--- config.mk ---
export PLATFORM = ihp-sg13g2
export DESIGN_NAME = scarv_soc_memif_arb
export DESIGN_NICKNAME = d
export VERILOG_FILES = /design/src/rtl/scarv_soc_pkg.sv /design/src/rtl/scarv_soc_arb_fifo.sv /design/src/rtl/scarv_soc_memif_arb.sv
export SDC_FILE = /design/constraint.sdc
export NUM_CORES = 1
export LEC_CHECK = 0
export BUFFER_PORTS_ARGS = -buffer_cell sg13g2_buf_4
export CELL_PAD_IN_SITES_DETAIL_PLACEMENT = 1
export CELL_PAD_IN_SITES_GLOBAL_PLACEMENT = 1
export CORE_MARGIN = 24
export CORE_UTILIZATION = 19
export CTS_BUF_LIST = sg13g2_buf_4 sg13g2_buf_8
export CTS_CLUSTER_DIAMETER = 120
export DETAILED_ROUTE_END_ITERATION = 12
export GPL_ROUTABILITY_DRIVEN = 0
export GPL_TIMING_DRIVEN = 0
export MAX_ROUTING_LAYER = Metal4
export PLACE_DENSITY = 0.91
export SLEW_MARGIN = 30
export SYNTH_ARGS = -nofsm -noshare
export SYNTH_HDL_FRONTEND = slang
export SYNTH_SLANG_ARGS = --single-unit
--- constraint.sdc ---
create_clock -name f_clk -period 0.94 [get_ports f_clk]
set_clock_uncertainty 0.05 [all_clocks]
set_input_delay 0.188 -clock f_clk [delete_from_list [all_inputs] [get_ports f_clk]]
set_output_delay 0.188 -clock f_clk [all_outputs]
set_load 0.02 [all_outputs]
--- src/rtl/scarv_soc_pkg.sv ---
// rtl/scarv_soc_pkg.sv - shared types and widths for the SoC memif arbiter
package scarv_soc_pkg;

    localparam int MEMIF_ADDR_W = 32;
    localparam int MEMIF_DATA_W = 32;
    localparam int MEMIF_STRB_W = 4;

    typedef enum logic {
        ARB_IDLE,
        ARB_LOCKED
    } arb_state_t;

    typedef logic master_id_t;

    localparam master_id_t MID_M0 = 1'b0;
    localparam master_id_t MID_M1 = 1'b1;

endpackage

--- src/rtl/scarv_soc_arb_fifo.sv ---
// rtl/scarv_soc_arb_fifo.sv - ownership FIFO recording which master owns each outstanding request
module scarv_soc_arb_fifo
    import scarv_soc_pkg::*;
#(
    parameter int DEPTH = 2
) (
    input  logic       clk,
    input  logic       reset,
    input  logic       push,
    input  master_id_t push_id,
    input  logic       pop,
    output logic       full,
    output logic       empty,
    output master_id_t head
);

    localparam int PTR_W = (DEPTH > 1) ? $clog2(DEPTH) : 1;
    localparam int CNT_W = $clog2(DEPTH + 1);
    localparam logic [PTR_W-1:0] PTR_LAST = PTR_W'(DEPTH - 1);
    localparam logic [CNT_W-1:0] CNT_FULL = CNT_W'(DEPTH);

    master_id_t       mem_q [DEPTH];
    master_id_t       mem_d [DEPTH];
    logic [PTR_W-1:0] wr_ptr_q, wr_ptr_d;
    logic [PTR_W-1:0] rd_ptr_q, rd_ptr_d;
    logic [CNT_W-1:0] count_q, count_d;
    logic             do_push, do_pop;

    always_comb begin
        full     = (count_q == CNT_FULL);
        empty    = (count_q == '0);
        do_push  = push && !full;
        do_pop   = pop && !empty;
        mem_d    = mem_q;
        wr_ptr_d = wr_ptr_q;
        rd_ptr_d = rd_ptr_q;
        if (do_push) begin
            mem_d[wr_ptr_q] = push_id;
            wr_ptr_d        = (wr_ptr_q == PTR_LAST) ? '0 : wr_ptr_q + 1'b1;
        end
        if (do_pop) begin
            rd_ptr_d = (rd_ptr_q == PTR_LAST) ? '0 : rd_ptr_q + 1'b1;
        end
        count_d = count_q + CNT_W'(do_push) - CNT_W'(do_pop);
    end

    assign head = mem_q[rd_ptr_q];

    always_ff @(posedge clk) begin
        if (reset) begin
            wr_ptr_q <= '0;
            rd_ptr_q <= '0;
            count_q  <= '0;
            for (int i = 0; i < DEPTH; i++) begin
                mem_q[i] <= MID_M0;
            end
        end else begin
            wr_ptr_q <= wr_ptr_d;
            rd_ptr_q <= rd_ptr_d;
            count_q  <= count_d;
            mem_q    <= mem_d;
        end
    end

endmodule

--- src/rtl/scarv_soc_memif_arb.sv ---
// rtl/scarv_soc_memif_arb.sv - two-master round-robin memif arbiter with in-order response routing
module scarv_soc_memif_arb
    import scarv_soc_pkg::*;
#(
    parameter int OUTSTANDING       = 2,
    parameter bit M0_PRIORITY_RESET = 1'b1
) (
    input  logic                    f_clk,
    input  logic                    g_reset,
    input  logic                    m0_req,
    output logic                    m0_gnt,
    input  logic                    m0_wen,
    input  logic [MEMIF_STRB_W-1:0] m0_strb,
    input  logic [MEMIF_ADDR_W-1:0] m0_addr,
    input  logic [MEMIF_DATA_W-1:0] m0_wdata,
    output logic                    m0_recv,
    input  logic                    m0_ack,
    output logic                    m0_error,
    output logic [MEMIF_DATA_W-1:0] m0_rdata,
    input  logic                    m1_req,
    output logic                    m1_gnt,
    input  logic                    m1_wen,
    input  logic [MEMIF_STRB_W-1:0] m1_strb,
    input  logic [MEMIF_ADDR_W-1:0] m1_addr,
    input  logic [MEMIF_DATA_W-1:0] m1_wdata,
    output logic                    m1_recv,
    input  logic                    m1_ack,
    output logic                    m1_error,
    output logic [MEMIF_DATA_W-1:0] m1_rdata,
    output logic                    s_req,
    input  logic                    s_gnt,
    output logic                    s_wen,
    output logic [MEMIF_STRB_W-1:0] s_strb,
    output logic [MEMIF_ADDR_W-1:0] s_addr,
    output logic [MEMIF_DATA_W-1:0] s_wdata,
    input  logic                    s_recv,
    output logic                    s_ack,
    input  logic                    s_error,
    input  logic [MEMIF_DATA_W-1:0] s_rdata
);

    localparam master_id_t PRIO_RESET = M0_PRIORITY_RESET ? MID_M0 : MID_M1;

    arb_state_t state_q, state_d;
    master_id_t sel_q, sel_d;
    master_id_t prio_q, prio_d;
    master_id_t sel, head;
    logic       grant, fifo_full, fifo_empty, head_recv, pop;

    always_comb begin
        sel   = sel_q;
        s_req = 1'b0;
        if (state_q == ARB_LOCKED) begin
            s_req = 1'b1;
        end else begin
            if (m0_req && m1_req) sel = prio_q;
            else if (m1_req)      sel = MID_M1;
            else                  sel = MID_M0;
            // Full is judged on the registered count, so a same-cycle pop never frees a slot.
            s_req = (m0_req || m1_req) && !fifo_full;
        end
        grant   = s_req && s_gnt;
        m0_gnt  = grant && (sel == MID_M0);
        m1_gnt  = grant && (sel == MID_M1);
        s_wen   = (sel == MID_M1) ? m1_wen   : m0_wen;
        s_strb  = (sel == MID_M1) ? m1_strb  : m0_strb;
        s_addr  = (sel == MID_M1) ? m1_addr  : m0_addr;
        s_wdata = (sel == MID_M1) ? m1_wdata : m0_wdata;

        state_d = state_q;
        sel_d   = sel_q;
        prio_d  = prio_q;
        if (state_q == ARB_IDLE && s_req && !s_gnt) begin
            state_d = ARB_LOCKED;
            sel_d   = sel;
        end else if (state_q == ARB_LOCKED && s_gnt) begin
            state_d = ARB_IDLE;
        end
        if (grant) prio_d = ~sel;
    end

    always_comb begin
        head_recv = s_recv && !fifo_empty;
        m0_recv   = head_recv && (head == MID_M0);
        m1_recv   = head_recv && (head == MID_M1);
        m0_error  = m0_recv && s_error;
        m1_error  = m1_recv && s_error;
        m0_rdata  = m0_recv ? s_rdata : '0;
        m1_rdata  = m1_recv ? s_rdata : '0;
        s_ack     = !fifo_empty && ((head == MID_M1) ? m1_ack : m0_ack);
        pop       = s_recv && s_ack;
    end

    always_ff @(posedge f_clk) begin
        if (g_reset) begin
            state_q <= ARB_IDLE;
            sel_q   <= MID_M0;
            prio_q  <= PRIO_RESET;
        end else begin
            state_q <= state_d;
            sel_q   <= sel_d;
            prio_q  <= prio_d;
        end
    end

    scarv_soc_arb_fifo #(
        .DEPTH (OUTSTANDING)
    ) u_owner_fifo (
        .clk     (f_clk),
        .reset   (g_reset),
        .push    (grant),
        .push_id (sel),
        .pop     (pop),
        .full    (fifo_full),
        .empty   (fifo_empty),
        .head    (head)
    );

    // A response with nothing outstanding has no owner and is dropped.
    assert property (@(posedge f_clk) disable iff (g_reset) !(s_recv && fifo_empty));

endmodule

**Word level (Yosys, flattened, before mapping)**

Cells that the tools add are included.

- Input bits: 179
- Flip-flop bits (word level): 9

- Magnitude comparators: 3
- Reductions and logical operators: 24
- Equality and inequality tests: 1
- Add/sub/neg operators: 4
- Multiplexer cells: 21
- Bitwise logic cells: 5

Operators with widths:

| operator | number |
|---|---|
| two-way mux 32 bit | 4 |
| logical AND 1 bit | 18 |
| two-way mux 1 bit | 14 |
| greater-or-equal comparator 2 bit (second input constant) | 2 |
| two-way mux 4 bit | 1 |
| inverter 1 -> 2 bit | 2 |
| logical NOT 1 bit | 3 |
| inverter 1 bit | 3 |
| adder 1 bit (second input constant) | 2 |
| adder 2 x 1 -> 2 bit | 1 |
| bitwise mux 2 bit | 1 |
| equality test 2 bit (second input constant) | 1 |
| logical NOT 2 bit | 1 |
| < comparator 2 x 1 -> 1 bit (second input constant) | 1 |
| nonzero test 2 bit | 1 |
| subtractor 2 x 1 -> 2 bit | 1 |
| demux 1 bit (select 1 bit) | 1 |
| logical OR 1 bit | 1 |

**Longest topological paths before layout**

- Depth after elaboration: 9
- Mapped depth: 6

**Modules after synthesis**

Synthesis repeated with hierarchy kept, for this count alone.

- Cells, all modules: 220
- Area total of the unflattened synthesis: 3345.8 µm²

By module, submodules not included:

| module | cells an instance | area each (µm²) | seq. area each (µm²) | times used |
|---|---|---|---|---|
| scarv_soc_memif_arb | 185 | 2745.2 | 147.0 | 1 |
| scarv_soc_arb_fifo | 35 | 600.6 | 293.9 | 1 |

**Worst setup path before layout**

Ideal clock, no wire load.

- Path kind: register to output
- From: register prio_q
- To: output s_addr[0]
- Required time: 702 ps
- Buffers on the path: 2
- Arrival time: 853 ps
- Setup slack: -151 ps
- Cell stages (with the launch flop): 7
- Path through: dfrbpq_1 > nand2b_1 > nand3b_1 > nand2_2 > buf_16 > buf_16 > mux2_1

- Word-level cells in the longest chain between the ends: 3

Ends and longest elaborated chain:

| item | RTL line | text |
|---|---|---|
| start, declared | scarv_soc_memif_arb.sv:46 | `master_id_t prio_q, prio_d;` |
| start signal, assigned | scarv_soc_memif_arb.sv:102 | `prio_q <= prio_d;` |
| two-way mux 1 bit | scarv_soc_memif_arb.sv:56 | `if (m0_req && m1_req) sel = prio_q;` |
| two-way mux 1 bit | scarv_soc_memif_arb.sv:53 | `if (state_q == ARB_LOCKED) begin` |
| two-way mux 32 bit | scarv_soc_memif_arb.sv:67 | `s_addr = (sel == MID_M1) ? m1_addr : m0_addr;` |
| end, declared | scarv_soc_memif_arb.sv:34 | `output logic [MEMIF_ADDR_W-1:0] s_addr,` |

No other way between the ends.

**Worst setup path in the final report**

- From: register prio_q
- To: output s_addr[23]

The elaborated chain is that of the path after synthesis.

==> out/results.ini <==
[route]
drtIter0Drc=211
wl_metal2_mm=13.39
routedWlPerCell_microns=49.79
wl_metal4_microns=687
first_pass_iters=4
via_count=3248
vias_per_cell=5.351
wl_metal3_mm=16.14
ant_nets=0
totalWireLength_mm=30.22
route.detailed.drc=0

[clocking]
cts_tree=built
htree_levels=1
ctsHoldBuffers=0
clk_path_buf_depth=2
cts.sinks=9
clkSlewWorstSetupHoldPaths_ns=0.04
cts_root_buf=buf_4
cts_buffers=3
insertion_delay_ns=0.17

[run]
drv_cap=0

[floorplan]
taps=0
die_w_microns=180.6
die_y_microns=180.6
dieArea_sq_um=32600
start_util_pct=19.61
coreArea_sq_um=17030
io_pins=320
num_rows=34

[grt]
gr-total-overflow=0
antenna_found_initial=0
grt_pass1_vias=3554
grt_pass1_wl_mm=38.56
grt_usage_pct=15.82
grt_max_degree=9

[sta]
postLayoutSetupSlackWorst_ns=-0.5048
finalHoldViolCount=0
fin_crit_ns=1.445
fin_crit_sh_pct=153.7
finalMaxSlewViolations=0
tns_ns=-61.43
drv_fanout=0
max_freq_ghz=0.6921
setup-violations-final=149
slew-limit-headroom_pct=90.02
worstMarginPinSlew_ns=0.2503
rsz0062_at_grt=yes

[critical_path]
worst_setup_path_start_kind=register
crit_top_cell=buf_16
critPathMaxStageDelay_ns=0.19
arrival_ns=1.21
end_kind=output port
cp_top_family=buffers and inverters
crit_buf_inv=4
required_ns=0.70
crit_path_cell_trace=nand2b_1 -> nand3b_1 -> nand2_2 -> buf_16 -> buf_16 -> buf_16 -> mux2_2 -> buf_4
path_class=register to output port
path_max_fanout=8
worst_path_max_delay_cell=dfrbpq_1

[final_layout]
antenna_cells=0
final_cell_mix=buf_4 (236), buf_8 (95), mux2_2 (71)
area_delta_synth_final_pct=216.5
instances_no_fill=607
final_layout_size_suffix_gt1_share_pct=85.67
layout_commonest_cell=buf_4
nNetsFinal=787

[synthesis]
synth.yosys.warnings=1
synthCells=223
netlist_area_sq_um=3338
ys_types=27
ys_seq_area_share_pct=13.21
ys_ff_latch=9
avgSynthCellArea_sq_um=14.97

[status]
outcome=finished with violations
violations=negative setup slack

[power_and_ir_drop]
vdd_ir_drop_max_mv=8.328
total_power_mw=3.201
powerDensity_nw_per_um2=303.0
p_leak_nw=529.8

[placed_design]
post-place-ws_ns=-0.6287
port_buffers=319
hpwl_mm=22.11
dp_cells=565

[min_path]
hp-class=input port to register

## registers in the layout, indices dropped and copies added (netlist names)
name                   count
prio_q                     1
u_owner_fifo.wr_ptr_q      1
u_owner_fifo.count_q       2
u_owner_fifo.rd_ptr_q      1
state_q                    1
u_owner_fifo.mem_q         2
sel_q                      1
## layer usage
layer	vias to the layer above	share of wire [%]	track usage, %
Metal1	1530	-	-
Metal4	0	2.3	0.4207
Metal2	1629	44	23.79
Metal5	-	0	-
Metal3	89	53	21.55
## timing repair
| item | CTS | global route |
|---|---|---|
| hold endpoints to repair | 0 | 0 |
| setup endpoints to repair | 148 | 148 |
| pin swaps | 19 | 11 |
| setup buffers | 18 | 24 |
| gates resized for setup | 151 | 41 |
## cell usage after synthesis
cell	instances	area [sq um]
a21o_1	5	63.50
a21oi_1	8	72.58
a221oi_1	1	14.52
a22oi_1	1	10.85
and2_1	67	607.8
buf_1	3	21.77
buf_16	8	362.9
buf_2	7	63.50
dfrbpq_1	9	440.9
inv_1	6	32.66
mux2_1	72	1306
mux2_2	1	19.96
nand2_1	8	58.06
nand2_2	1	10.89
nand2b_1	1	9.072
nand2b_2	1	14.52
nand3_1	2	18.14
nand3b_1	1	12.70
nand4_1	5	54.43
nor2_1	3	21.77
nor2_2	1	10.89
nor2b_1	5	45.36
nor3_1	2	18.14
o21ai_1	2	18.14
or2_1	1	9.072
or3_1	1	12.70
tiehi	1	7.258
## metrics by stage
stage	hold WS [ns]	util, %	area (sq um)
floorplan	0.2274	-	3738
CTS	0.1635	59.47	10130
detailed placement	0.2449	49.79	8477
global route	0.1795	62.05	10570
global placement	0.2413	49.15	8368
finish	0.1774	62.05	10570
## area by class of cell
| class | count | area, sq um |
|---|---|---|
| sequential | 9 | 448.2 |
| timing repair buffer | 373 | 6592 |
| fill | 1002 | 6461 |
| multi-input combinational | 189 | 2698 |
| tie | 9 | 65.32 |
| clock buffer | 3 | 43.55 |
| inverter | 6 | 39.92 |
| buffer | 17 | 673.1 |
| clock inverter | 1 | 5.443 |
## power by group
group,total [mW],switching [mW],internal (mW)
clock,0.214,0.0936,0.120
sequential,0.564,0.0130,0.551
combinational,2.42,0.871,1.55
## path summary, 6_finish.rpt
check                          endpoint                   from  slack (ns)  cells after the start
setup / recovery             s_addr[23]                 prio_q       -0.50                      8
hold / removal                    sel_q                 m1_req        0.18                      3
setup reg to reg  u_owner_fifo.rd_ptr_q  u_owner_fifo.rd_ptr_q       -0.29                      7
hold reg to reg   u_owner_fifo.mem_q[1]  u_owner_fifo.mem_q[1]        0.25                      2
## tightest hold or removal path, cell delays in order
cell and delay (ns):
buf_4 0.06, nand4_1 0.05, a21oi_1 0.06
## cells by family (layout without fill, tap and decap cells)
| kind of cell | Yosys count | count (layout) | synth area share (%) |
|---|---|---|---|
| buf+inv | 24 | 400 | 14.40 |
| compound gates | 17 | 17 | 5.379 |
| other cells | 1 | 9 | 0.2174 |
| flops | 9 | 9 | 13.21 |
| mux | 73 | 73 | 39.73 |
| simple gates | 99 | 99 | 27.07 |
(Power assumes the default switching activity.)
